### config.mk
export PLATFORM = ihp-sg13g2
export DESIGN_NAME = imem_boot_loader
export DESIGN_NICKNAME = d
export VERILOG_FILES = /design/src/rtl/imem_loader_pkg.sv /design/src/rtl/imem_boot_loader_byte_word_packer.sv /design/src/rtl/imem_boot_loader.sv
export SDC_FILE = /design/constraint.sdc
export NUM_CORES = 1
export LEC_CHECK = 0
export BUFFER_PORTS_ARGS = -buffer_cell sg13g2_buf_2
export CAP_MARGIN = 0
export CORE_MARGIN = 22
export CORE_UTILIZATION = 50
export DETAILED_ROUTE_END_ITERATION = 8
export MAX_ROUTING_LAYER = Metal4
export PLACE_DENSITY_LB_ADDON = 0.25
export SLEW_MARGIN = 20
export SYNTH_ARGS = -nofsm -noshare
export SYNTH_HDL_FRONTEND = slang
export SYNTH_SLANG_ARGS = --single-unit
export TNS_END_PERCENT = 20
### constraint.sdc
create_clock -name clk -period 1.6 [get_ports clk]
set_clock_uncertainty 0.2 [all_clocks]
set_input_delay 0.24 -clock clk [delete_from_list [all_inputs] [get_ports clk]]
set_output_delay 0.24 -clock clk [all_outputs]
set_load 0.01 [all_outputs]
### src/rtl/imem_loader_pkg.sv
// imem_loader_pkg
//   Shared definitions for the instruction-memory boot loader: loader FSM state
//   encoding, the default frame start byte and the number of bytes per word.
//   No ports; imported by imem_boot_loader and byte_word_packer.
package imem_loader_pkg;

  // Raw encodings kept as plain constants so older code that compares
  // against numeric state values keeps working.
  localparam logic [2:0] ST_IDLE   = 3'd0;
  localparam logic [2:0] ST_LEN_LO = 3'd1;
  localparam logic [2:0] ST_LEN_HI = 3'd2;
  localparam logic [2:0] ST_DATA   = 3'd3;
  localparam logic [2:0] ST_CHECK  = 3'd4;
  localparam logic [2:0] ST_DONE   = 3'd5;
  localparam logic [2:0] ST_ERR    = 3'd6;

  typedef enum logic [2:0] {
    IDLE   = ST_IDLE,
    LEN_LO = ST_LEN_LO,
    LEN_HI = ST_LEN_HI,
    DATA   = ST_DATA,
    CHECK  = ST_CHECK,
    DONE   = ST_DONE,
    ERR    = ST_ERR
  } state_e;

  localparam logic [7:0] DEFAULT_MAGIC = 8'hA5;
  localparam int         WORD_BYTES    = 4;

endpackage

### src/rtl/imem_boot_loader_byte_word_packer.sv
// byte_word_packer
//   Assembles a little-endian 32-bit word from a stream of bytes. The first
//   byte after a clear lands in bits [7:0], the fourth in bits [31:24].
//   Ports:
//     clk, reset  : clock and synchronous active-high reset
//     clear       : restart packing at byte 0 (takes priority over byte_valid)
//     byte_valid  : byte_in is accepted this cycle
//     byte_in     : incoming byte
//     word_valid  : combinational, high while the 4th byte of a word is accepted
//     word_out    : combinational, the word including the byte being accepted
module byte_word_packer
  import imem_loader_pkg::*;
(
  input  logic        clk,
  input  logic        reset,
  input  logic        clear,
  input  logic        byte_valid,
  input  logic [7:0]  byte_in,
  output logic        word_valid,
  output logic [31:0] word_out
);

  logic [1:0]  byte_idx_q, byte_idx_d;
  logic [31:0] word_q, word_d;
  logic [31:0] word_next;

  // Each lane takes the incoming byte only when the index points at it;
  // the full word is therefore already complete while the last byte arrives,
  // letting the parent register the write one cycle later.
  genvar gi;
  generate
    for (gi = 0; gi < WORD_BYTES; gi++) begin : g_lane
      assign word_next[8*gi +: 8] = (byte_valid && (byte_idx_q == 2'(gi)))
                                    ? byte_in : word_q[8*gi +: 8];
    end
  endgenerate

  always_comb begin
    byte_idx_d = byte_idx_q;
    word_d     = word_q;
    if (clear) begin
      byte_idx_d = 2'd0;
      word_d     = 32'd0;
    end else if (byte_valid) begin
      byte_idx_d = byte_idx_q + 2'd1;  // wraps 3 -> 0 at the word boundary
      word_d     = word_next;
    end
  end

  always_ff @(posedge clk) begin
    if (reset) begin
      byte_idx_q <= 2'd0;
      word_q     <= 32'd0;
    end else begin
      byte_idx_q <= byte_idx_d;
      word_q     <= word_d;
    end
  end

  assign word_valid = byte_valid && (byte_idx_q == 2'd3);
  assign word_out   = word_next;

endmodule

### src/rtl/imem_boot_loader.sv
// imem_boot_loader
//   Receives a framed byte stream (MAGIC, LEN_LO, LEN_HI, 4*N payload bytes,
//   XOR checksum), writes the payload as little-endian words into instruction
//   memory at BASE_ADDR + 4*k, and keeps the CPU in reset until a complete
//   image with a matching checksum has been loaded.
//   Ports:
//     clk, reset    : clock and synchronous active-high reset
//     rx_data/valid : incoming byte stream, at most one byte per cycle
//     imem_we       : one-cycle write strobe per word
//     imem_addr     : byte address of the current write
//     imem_wdata    : word being written
//     cpu_reset     : held high except while a verified image is present
//     done          : verified image present
//     error         : frame error, sticky until reset
//     words_loaded  : words written in the current frame
module imem_boot_loader
  import imem_loader_pkg::*;
#(
  parameter int unsigned ADDR_W      = 10,
  parameter int unsigned DEPTH_WORDS = 256,
  parameter int unsigned BASE_ADDR   = 0,
  parameter logic [7:0]  MAGIC       = DEFAULT_MAGIC
) (
  input  logic              clk,
  input  logic              reset,
  input  logic [7:0]        rx_data,
  input  logic              rx_valid,
  output logic              imem_we,
  output logic [ADDR_W-1:0] imem_addr,
  output logic [31:0]       imem_wdata,
  output logic              cpu_reset,
  output logic              done,
  output logic              error,
  output logic [15:0]       words_loaded
);

  localparam logic [ADDR_W-1:0] BASE      = ADDR_W'(BASE_ADDR);
  localparam logic [16:0]       DEPTH_LIM = 17'(DEPTH_WORDS);

  state_e              state_q, state_d;
  logic [15:0]         len_q, len_d;
  logic [7:0]          chk_q, chk_d;
  logic [15:0]         words_loaded_q, words_loaded_d;
  logic                imem_we_q, imem_we_d;
  logic [ADDR_W-1:0]   imem_addr_q, imem_addr_d;
  logic [31:0]         imem_wdata_q, imem_wdata_d;

  logic                enter_len;
  logic [15:0]         len_full;
  logic [15:0]         words_inc;
  logic                pack_valid;
  logic                word_valid;
  logic [31:0]         word_out;

  assign pack_valid = rx_valid && (state_q == DATA);

  byte_word_packer u_packer (
    .clk        (clk),
    .reset      (reset),
    .clear      (enter_len),
    .byte_valid (pack_valid),
    .byte_in    (rx_data),
    .word_valid (word_valid),
    .word_out   (word_out)
  );

  always_comb begin
    state_d        = state_q;
    len_d          = len_q;
    chk_d          = chk_q;
    words_loaded_d = words_loaded_q;
    imem_we_d      = 1'b0;
    imem_addr_d    = imem_addr_q;
    imem_wdata_d   = imem_wdata_q;
    enter_len      = 1'b0;
    len_full       = {rx_data, len_q[7:0]};
    words_inc      = words_loaded_q + 16'd1;

    if (rx_valid) begin
      case (state_q)
        IDLE: begin
          if (rx_data == MAGIC) enter_len = 1'b1;
        end
        LEN_LO: begin
          len_d   = {len_q[15:8], rx_data};
          state_d = LEN_HI;
        end
        LEN_HI: begin
          len_d = len_full;
          if (len_full == 16'd0)                 state_d = CHECK;
          else if ({1'b0, len_full} > DEPTH_LIM) state_d = ERR;
          else                                   state_d = DATA;
        end
        DATA: begin
          chk_d = chk_q ^ rx_data;
          if (word_valid) begin
            imem_we_d      = 1'b1;
            imem_wdata_d   = word_out;
            // Word k goes to BASE + 4*k; words_loaded_q is k here.
            imem_addr_d    = BASE + (ADDR_W'(words_loaded_q) << 2);
            words_loaded_d = words_inc;
            if (words_inc == len_q) state_d = CHECK;
          end
        end
        CHECK: begin
          state_d = (rx_data == chk_q) ? DONE : ERR;
        end
        DONE: begin
          if (rx_data == MAGIC) enter_len = 1'b1;
        end
        ERR: begin
          state_d = ERR;
        end
        default: state_d = IDLE;
      endcase
    end

    // Starting a frame (first load or re-load) wipes all per-frame state.
    if (enter_len) begin
      state_d        = LEN_LO;
      chk_d          = 8'd0;
      words_loaded_d = 16'd0;
      imem_addr_d    = BASE;
    end
  end

  always_ff @(posedge clk) begin
    if (reset) begin
      state_q        <= IDLE;
      len_q          <= 16'd0;
      chk_q          <= 8'd0;
      words_loaded_q <= 16'd0;
      imem_we_q      <= 1'b0;
      imem_addr_q    <= BASE;
      imem_wdata_q   <= 32'd0;
    end else begin
      state_q        <= state_d;
      len_q          <= len_d;
      chk_q          <= chk_d;
      words_loaded_q <= words_loaded_d;
      imem_we_q      <= imem_we_d;
      imem_addr_q    <= imem_addr_d;
      imem_wdata_q   <= imem_wdata_d;
    end
  end

  assign imem_we      = imem_we_q;
  assign imem_addr    = imem_addr_q;
  assign imem_wdata   = imem_wdata_q;
  assign words_loaded = words_loaded_q;
  assign done         = (state_q == DONE);
  assign error        = (state_q == ERR);
  assign cpu_reset    = (state_q != DONE);

endmodule
==> results of run 1 <==
-- stage by stage --
| stage | hold slack [ps] | setup TNS (ps) |
|---|---|---|
| floorplan | 73.3 | 0 |
| global placement | 84.4 | -419 |
| detailed placement | 88.9 | -319 |
| CTS | 5.02 | -119 |
| global route | 19.9 | -429 |
| finish | 16.3 | -165 |
-- registers in the layout, indices dropped and copies added (netlist names) --
register	cells
chk_q	8
u_packer.byte_idx_q	2
imem_wdata	32
len_q	16
u_packer.word_q	24
words_loaded	16
imem_addr	8
imem_we	1
state_q	3
-- cells in the mapped netlist --
cell type and number:
nand2_1 170, dfrbpq_1 110, a21oi_1 76, nor2_1 40, buf_1 37, xor2_1 27
nor2b_1 17, xnor2_1 17, nand3_1 13, mux2_1 12, buf_2 11, nand4_1 11
nor4_1 11, nor3_1 10, buf_8 9, nand2b_1 9, and2_1 8, buf_4 8
o21ai_1 8, and4_1 6, a22oi_1 4, inv_1 4, or3_1 4, mux2_2 3
nand3b_1 3, a21o_1 2, a221oi_1 2, and3_1 2, or2_1 2, or4_1 2
inv_2 1, nor2b_2 1, or3_2 1, tiehi 1, tielo 1
-- logic make-up (layout without fill, tap and decap cells) --
family	after synthesis	in the layout	synth area share
multiplexers	15	15	0.0265
XOR/XNOR	44	44	0.0610
other	2	112	0.00139
buffers and inverters	70	187	0.0694
AND/OR/NAND/NOR	310	310	0.244
AO/OA/AOI/OAI	92	92	0.0822
flip-flops	110	110	0.515
-- worst max-delay path: stages (launching register included) --
cell and delay, ps:
dfrbpq_2 210, buf_1 130, nor2b_1 150, mux2_1 130, nand4_1 170, nor4_2 170, buf_2 130, nand4_1 160
a21oi_1 100
-- layer usage --
| layer | up-vias | global-route usage | wire [µm] |
|---|---|---|---|
| Metal1 | 2533 | - | - |
| Metal3 | 81 | 0.124 | 9200 |
| Metal4 | 0 | 0 | 462 |
| Metal5 | - | - | 0 |
| Metal2 | 2132 | 0.191 | 10700 |
-- placed cells by master, fill, tap and decap left out, types with 7 or more instances in the layout --
cell,netlist,layout
a21oi_1,76,76
and2_1,8,8
buf_1,37,69
buf_16,0,16
buf_2,11,86
dfrbpq_1,110,103
dfrbpq_2,0,7
mux2_1,12,12
nand2_1,170,170
nand2b_1,9,9
nand3_1,13,13
nand4_1,11,11
nor2_1,40,39
nor2b_1,17,17
nor3_1,10,9
nor4_1,11,7
o21ai_1,8,8
tiehi,1,110
xnor2_1,17,17
xor2_1,27,27
-- power by group through the flow --
| stage | Clock (W) | Combinational [W] | Sequential (W) |
|---|---|---|---|
| after floorplan | 0 | 0.0000771 | 0.00376 |
| after global placement | 0 | 0.000114 | 0.00376 |
| after detailed placement | 0 | 0.000116 | 0.00376 |
| after CTS | 0.00231 | 0.000120 | 0.00372 |
| after global routing | 0.00240 | 0.000142 | 0.00372 |
| final | 0.00227 | 0.000127 | 0.00372 |
-- layout make-up --
| type | count | share of cell area |
|---|---|---|
| clock buffers | 17 | 0.0586 |
| inverters | 5 | 0.00227 |
| clock inverters | 2 | 0.000851 |
| multi-input cells | 461 | 0.343 |
| flip-flops and latches | 110 | 0.422 |
| repair buffers | 163 | 0.110 |
| tie cells | 112 | 0.0635 |
-- how the worst min path moves through the flow --
stage	start	end	slack, ps
2_1_floorplan	u_packer.word_q[0]	imem_wdata[0]	70
3_3_place_gp	u_packer.word_q[2]	imem_wdata[2]	80
3_5_place_dp	u_packer.word_q[2]	imem_wdata[2]	90
4_1_cts	rx_data[7]	len_q[7]	5
5_1_grt	rx_data[7]	len_q[7]	20
6_report	rx_data[7]	len_q[7]	20
-- repair_timing --
| item | in CTS | in global routing |
|---|---|---|
| hold buffers | 2 | 0 |
| setup buffers | 3 | 0 |
| pin swaps | 7 | 6 |
| hold endpoints to repair | 2 | 0 |
| setup endpoints to repair | 3 | 33 |
| resized for setup | 7 | 15 |
==> run_results.csv, run 1 <==
group,metric,value,unit
outcome,status,"complete, but fails checks",
outcome,violations,"max-fanout violations, negative setup slack",
clock_network,cts-root-buf,"buf_8",
drt,drc_errors,0,
finish,drive_above_1_share,0.147,
power,internal_power,0.00525,W
hold_path,hold_class,"in2reg",
finish,stdcell_count,870,
hold_path,holdPathStages,3,
place,pre_cts_slack,-100,ps
timing,layout_setup_ws,-58.8,ps
clock_network,clock_latency,300,ps
finish,fin_util,0.616,
power,comb_power_share,0.021,
yosys,synthCells,643,
setup_path,critPathLaunchType,"flop",
global_route,grt_first_pass_wirelength,31.8,mm
clock_network,clock-sinks,110,
setup_path,rr_worst_depth,8,
setup_path,reg2reg_setup_slack,-60,ps
power,power.leakage,557,nW
place,numPortBuffers,70,
global_route,grt_pass1_vias,4845,
clock_network,clk_pin_slew,30,ps
timing,drv_slew,0,
yosys,synth_seq_cells,110,
global_route,grt_overflow,0,
floorplanning,taps,0,
finish,finalInstanceArea,12800,µm²
timing,drv_fanout,1,
setup_path,cp-startpoint,"words_loaded[0]",
power,powerDensity,478,nW/µm²
place,hpwlAfterDp,15.9,mm
floorplanning,dieWidth,189,µm
drt,wl_per_cell,23.4,µm
place,gp_congestion,0.682,
timing,relSlewSlack,0.867,
place,place_inst,846,
drt,routed_wl,20.3,mm
place,placed_area,11900,µm²
setup_path,rr_startpoint,"words_loaded[0]",
floorplanning,rows,38,
setup_path,path_class,"reg2reg",
finish,n_antenna_cell,0,
setup_path,arrival,1630,ps
yosys,synth.distinct_cells,35,
power,pwr-share-seq,0.609,
drt,firstDrtPassIters,5,
yosys,syn_area,10500,µm²
yosys,avgSynthCellArea,16.3,µm²
setup_path,path_max_fanout,5,
setup_path,critical_path.endpoint,"state_q[2]",
drt,drtIter0Drc,221,
global_route,grt_max_degree,17,
clock_network,cts_buffer_depth,2,
yosys,seq_area_frac_synth,0.515,
setup_path,end_kind,"flop",
finish,syn2layout_area_growth,22.3,%
finish,fill_cells,1098,
global_route,track_usage,0.107,
timing,tightest_slew,334,ps
finish,layout.nets,881,
finish,seqCellArea,5400,µm²
floorplanning,initial_core_util,0.504,
setup_path,required,1570,ps
timing,timing.fmax,0.603,GHz
drt,ant_nets,0,
timing,period_share,1.04,
drt,via_per_inst,5.46,
floorplanning,die_h,189,µm
yosys,synth_top_cell_area_share,0.515,
floorplanning,boundaryPins,73,
finish,multiInputGateArea,4390,µm²
floorplanning,dieArea,35600,µm²
power,clkPwrFrac,0.371,
clock_network,cts_buffers,17,
yosys,yosysWarnings,1,
clock_network,htreeDepth,4,
power,p_sw,0.000862,W
power,total_power,0.00611,W
timing,finalSetupViolations,3,
timing,hold_violations,0,
power,max-vdd-ir-drop,14.2,mV
clock_network,cts_tree,"done",
drt,vias,4746,
floorplanning,coreArea,20800,µm²
job,drv_cap,0,
power,p_sw_frac,0.141,
yosys,yosysTopAreaCell,"dfrbpq_1",
yosys,synth_area_leaders,"dfrbpq_1 (52%), nand2_1 (12%), a21oi_1 (6.6%), xor2_1 (3.7%), nor2_1 (2.8%)",
setup_path,r2r_end,"state_q[2]",
timing,grt_setup_unrepaired,"true",
global_route,antenna_found_initial,0,
timing,period_minus_slack,1660,ps
No activity file was read; power rests on OpenSTA's default activity.
==> run 2: changes to the inputs <==
--- a/config.mk
+++ b/config.mk
@@ -5,6 +5,7 @@
 export SDC_FILE = /design/constraint.sdc
 export NUM_CORES = 1
 export LEC_CHECK = 0
+export ABC_AREA = 1
 export BUFFER_PORTS_ARGS = -buffer_cell sg13g2_buf_2
 export CAP_MARGIN = 0
 export CORE_MARGIN = 22
==> run 2 against run 1 <==
The run still ends with max-fanout violations, negative setup slack unresolved. Combinational power up 100%. Worst hold slack worse by 5.3 ps. First-iteration DRC count rose by 7.7%. Final area is 2.2% higher. Largest cell class unchanged.
==> run_results.csv, run 2 <==
group,metric,value,unit
outcome,status,"complete, but fails checks",
outcome,violations,"max-fanout violations, negative setup slack",
floorplanning,coreArea,19000,µm²
job,drv_cap,0,
clock_network,clock-sinks,110,
hold_path,hold_class,"in2reg",
yosys,seq_area_frac_synth,0.550,
yosys,synthFlopType,"dfrbpq_1",
timing,period_minus_slack,2110,ps
setup_path,arrival,2080,ps
finish,fill_cells,914,
floorplanning,dieArea,33800,µm²
yosys,synth.distinct_cells,30,
setup_path,end_kind,"flop",
timing,relSlewSlack,0.887,
place,gp_congestion,0.658,
place,hpwlAfterDp,15.5,mm
place,place_inst,872,
drt,drc_errors,0,
drt,ant_nets,0,
floorplanning,taps,0,
global_route,grt_max_degree,17,
clock_network,htreeDepth,4,
drt,vias,4918,
clock_network,cts_buffers,17,
global_route,track_usage,0.112,
floorplanning,rows,36,
setup_path,required,1570,ps
finish,layout.nets,920,
power,p_sw,0.000973,W
drt,firstDrtPassIters,4,
clock_network,cts_buffer_depth,2,
clock_network,cts_tree,"done",
yosys,yosys-top-cells-count,"dfrbpq_1 (110), a21oi_1 (98), o21ai_1 (71)",
finish,finalInstanceArea,13100,µm²
power,internal_power,0.00542,W
floorplanning,die_h,184,µm
finish,final_cell_mix,"tiehi (110), buf_1 (110), dfrbpq_1 (104)",
floorplanning,dieWidth,184,µm
yosys,avgSynthCellArea,16.1,µm²
setup_path,slowest_stage,"dfrbpq_2",
timing,drv_slew,0,
yosys,yosysTopAreaCell,"dfrbpq_1",
finish,drive_above_1_share,0.178,
yosys,synthCells,610,
place,numPortBuffers,70,
floorplanning,initial_core_util,0.515,
place,placed_area,11800,µm²
power,powerDensity,489,nW/µm²
power,comb_power_share,0.040,
yosys,synth_seq_cells,110,
timing,finalSetupViolations,14,
setup_path,crit_path_max_incr_delay,260,ps
setup_path,path_common_cell,"nand3_1",
power,pwr-share-seq,0.591,
setup_path,path_class,"reg2reg",
timing,hold_violations,0,
power,clkPwrFrac,0.369,
drt,drtIter0Drc,238,
global_route,grt_overflow,0,
setup_path,cp_cell_sequence,"inv_16 -> nor3_2 -> nand3_1 -> nor3_2 -> nand3_1 -> nor2_2 -> nand3_1 -> nor2_2 -> buf_1 -> nand3_1 -> nand3_1 -> nand2_1 -> nand3_1 -> nand2_2 -> nand3_1 -> nand2_1 -> nor2_1",
finish,syn2layout_area_growth,33.5,%
setup_path,path_max_fanout,3,
clock_network,clk_pin_slew,30,ps
yosys,synth_top_cell_area_share,0.550,
finish,largest_reg_flops,32,
timing,tightest_slew,282,ps
drt,wl_per_cell,21.9,µm
global_route,grt_first_pass_wirelength,31.3,mm
timing,grt_setup_unrepaired,"true",
yosys,yosysMostFrequentCell,"dfrbpq_1",
setup_path,critPathLaunchType,"flop",
yosys,syn_area,9800,µm²
timing,drv_fanout,1,
yosys,synth_area_leaders,"dfrbpq_1 (55%), a21oi_1 (9.1%), o21ai_1 (6.6%), nand2_1 (5.2%), nor2_1 (5.1%)",
finish,n_antenna_cell,0,
power,p_sw_frac,0.152,
drt,routed_wl,20.1,mm
clock_network,clock_latency,300,ps
floorplanning,boundaryPins,73,
finish,stdcell_count,920,
timing,period_share,1.32,
global_route,grt_pass1_vias,5020,
power,max-vdd-ir-drop,18.0,mV
power,power.leakage,454,nW
drt,via_per_inst,5.35,
yosys,yosysWarnings,1,
global_route,antenna_found_initial,0,
clock_network,cts-root-buf,"buf_8",
timing,layout_setup_ws,-508,ps
timing,timing.fmax,0.474,GHz
place,pre_cts_slack,-481,ps
[run 2: cell count changes after synthesis, sizes merged, moves of 18 or more]
| cell | previous run | this run |
|---|---|---|
| o21ai | 8 | 71 |
| nand3 | 13 | 32 |
| a21oi | 76 | 99 |
| buf | 65 | 41 |
| nor2b | 18 | 0 |
| nand2 | 170 | 76 |
| nor2 | 40 | 71 |
| inv | 5 | 49 |
[run 2: stage by stage]
stage               utilization  hold slack, ps  TNS [ps]  total power [W]
floorplan                     -            75.0     -1210          0.00396
global placement          0.622            73.7     -6410          0.00404
detailed placement        0.622            80.0     -7680          0.00405
CTS                       0.678            3.22     -1840          0.00641
global route              0.688            5.80     -4540          0.00654
finish                    0.688            11.0     -2060          0.00640
[run 2: power by group through the flow]
stage	registers [W]	clock network (W)	logic [W]
global placement	0.00381	0	0.000227
finish	0.00378	0.00236	0.000257
global route	0.00378	0.00248	0.000286
CTS	0.00378	0.00239	0.000244
floorplan	0.00381	0	0.000153
detailed placement	0.00381	0	0.000233
[run 2: final cells by class]
class                           instances  area, µm²  area share
Clock buffer                           28        829      0.0634
Clock inverter                          2       10.9    0.000832
Inverter                               49        350      0.0268
Timing Repair Buffer                  211       1940       0.148
Sequential cell                       110       5400       0.413
Multi-Input combinational cell        408       3730       0.286
Tie cell                              112        813      0.0622
[run 2: metal layers]
metal / global-route usage / wire length (µm)
Metal4: 0.00387 / 912
Metal3: 0.124 / 8480
Metal5: - / 0
Metal2: 0.204 / 10700
[run 2: logic make-up (layout without fill, tap and decap cells)]
| group | count (synthesis) | after routing | synth area share |
|---|---|---|---|
| flip-flops | 110 | 110 | 0.550 |
| XOR/XNOR | 25 | 25 | 0.0370 |
| other | 2 | 112 | 0.00148 |
| buffers and inverters | 90 | 290 | 0.0732 |
| AO/OA/AOI/OAI | 172 | 172 | 0.161 |
| AND/OR/NAND/NOR | 211 | 211 | 0.177 |
[run 2: final timing paths]
path                            cells after the start        endpoint             from  slack [ps]
worst max register to register                     17      state_q[0]  words_loaded[2]        -510
worst min register to register                      2    imem_addr[8]     imem_addr[8]          90
worst max-delay path                               17      state_q[0]  words_loaded[2]        -510
worst min-delay path                                3  imem_wdata[30]       rx_data[6]          10
[run 2: what timing repair did]
item / in CTS / in global routing
hold buffers: 6 / 0
pin swaps: 6 / 10
gates resized for setup: 25 / 32
setup buffers: 5 / 10
endpoints found under the setup margin: 43 / 80
hold endpoints to repair: 8 / 0
[run 2: critical path, delay by kind of cell (launching register included)]
kind                   cells  cell delay [ps]
buffers and inverters      2              130
and+or+nand+nor           15             1370
DFF                        1              260
==> run 3: changes to the inputs <==
--- a/config.mk
+++ b/config.mk
@@ -8,8 +8,8 @@
 export ABC_AREA = 1
 export BUFFER_PORTS_ARGS = -buffer_cell sg13g2_buf_2
 export CAP_MARGIN = 0
-export CORE_MARGIN = 22
 export CORE_UTILIZATION = 50
+export CTS_BUF_LIST = sg13g2_buf_4
 export DETAILED_ROUTE_END_ITERATION = 8
 export MAX_ROUTING_LAYER = Metal4
 export PLACE_DENSITY_LB_ADDON = 0.25
==> run 3 against run 2 <==
The flow still finishes with violations (max-fanout violations, negative setup slack). Via count increased by 1.7%. Maximum frequency down 3.1%. Flip-flop and latch count unchanged. Sequential power is essentially flat. Combinational power is essentially flat. Non-clock buffer count grew 12. Register-to-register slack worse by 70 ps. Critical path depth stayed put. Critical endpoint is now state_q[2]. Highest routed layer unchanged.
==> run_results.csv, run 3 (synthesized netlist as in run 2, its figures left out) <==
group,metric,value,unit
finish,layout.nets,932,
setup_path,arrival,2160,ps
timing,layout_setup_ws,-576,ps
place,pre_cts_slack,-525,ps
timing,period_minus_slack,2180,ps
drt,firstDrtPassIters,4,
finish,drive_above_1_share,0.188,
drt,drc_errors,0,
finish,syn2layout_area_growth,29.7,%
power,total_power,0.00502,W
timing,fin_hold_ws,87.9,ps
outcome,status,"complete, but fails checks",
place,place_inst,868,
drt,drt-metal2-wl,11.0,mm
drt,wl_per_cell,21.8,µm
floorplanning,dieArea,30600,µm²
finish,largest_reg_flops,32,
clock_network,cts-root-buf,"buf_4",
floorplanning,rows,36,
timing,drv_slew,0,
drt,wl_metal4,1.04,mm
floorplanning,taps,0,
timing,finalSetupViolations,9,
clock_network,clock-sinks,110,
power,power.leakage,457,nW
finish,stdcell_count,932,
timing,relSlewSlack,0.884,
drt,routed_wl,20.3,mm
floorplanning,boundaryPins,73,
finish,n_antenna_cell,0,
setup_path,path_max_fanout,3,
timing,drv_fanout,1,
clock_network,clk_pin_slew,60,ps
finish,final_cell_mix,"tiehi (110), dfrbpq_1 (104), buf_1 (103)",
clock_network,clock_latency,300,ps
finish,finalInstanceArea,12700,µm²
timing,tightest_slew,291,ps
global_route,grt_pass1_vias,5030,
timing,period_share,1.36,
timing,grt_setup_unrepaired,"true",
place,gp_congestion,0.653,
finish,layout_commonest_cell,"tiehi",
drt,ant_nets,0,
setup_path,path_class,"reg2reg",
setup_path,critPathLaunchType,"flop",
drt,drtIter0Drc,272,
floorplanning,coreArea,19000,µm²
outcome,violations,"max-fanout violations, negative setup slack",
hold_path,hold_class,"in2reg",
power,max-vdd-ir-drop,6.65,mV
drt,vias,5002,
finish,fill_cells,946,
clock_network,cts_buffer_depth,2,
clock_network,cts_buffers,17,
power,powerDensity,396,nW/µm²
job,drv_cap,0,
floorplanning,die_h,175,µm
place,placed_area,11800,µm²
floorplanning,initial_core_util,0.515,
global_route,track_usage,0.127,
global_route,grt_first_pass_wirelength,32.4,mm
place,hpwlAfterDp,15.4,mm
drt,via_per_inst,5.37,
global_route,antenna_found_initial,0,
clock_network,cts_tree,"done",
global_route,grt_overflow,0,
setup_path,required,1580,ps
timing,hold_violations,0,
setup_path,end_kind,"flop",
clock_network,htreeDepth,4,
drt,wl_metal3,8.23,mm
place,numPortBuffers,70,
global_route,grt_max_degree,17,
floorplanning,dieWidth,175,µm
timing,timing.fmax,0.460,GHz
run 3: final timing paths:
path	start	endpoint	slack, ps	cells after the start
worst min register to register	imem_addr[8]	imem_addr[8]	100	2
worst min-delay path	rx_valid	len_q[11]	90	4
worst max-delay path	words_loaded[2]	state_q[2]	-580	17
worst max register to register	words_loaded[2]	state_q[2]	-580	17
run 3: critical path: stages (launching register included):
cell and delay, ps:
dfrbpq_2 210, buf_8 90, inv_16 20, nor3_2 100, nand3_1 160, nor3_2 100, nand3_1 100, buf_4 100
nor3_2 90, nand3_1 160, buf_1 110, nand3_1 50, nand2_2 50, nor3_2 100, nand3_1 170, nand2_2 70
nand3_1 100, a21oi_2 70
run 3: final cells by class:
type                       instances  area [µm²]  share of cell area
clock inverter                    13        70.8             0.00557
timing repair buffer             223        2060               0.162
sequential                       110        5400               0.425
clock buffer                      17         247              0.0194
inverter                          49         350              0.0276
tie                              112         813              0.0640
multi-input combinational        408        3760               0.296
run 3: through the flow:
step                       util  setup TNS [ps]
after detailed placement  0.620           -8110
after floorplan               -           -1210
after CTS                 0.658           -2600
after global routing      0.668           -4170
after global placement    0.620           -5950
final                     0.668           -2930
run 3: what timing repair did:
action                     CTS  global route
resized for setup           28            37
setup endpoints to repair   43            85
pin swaps                    8             9
hold endpoints to repair    12             0
hold buffers                 9             0
setup buffers               18             9
run 3: power breakdown:
part	total (W)	switching, W	internal [W]
registers	0.00375	0.0000143	0.00374
logic	0.000255	0.000172	0.0000834
clock network	0.00101	0.000600	0.000414
run 3: routing by layer:
layer	up-vias	part of all wire	global-route usage
Metal5	-	0	-
Metal4	0	0.051	0.00162
Metal3	181	0.41	0.134
Metal2	2198	0.54	0.244
Metal1	2623	-	-
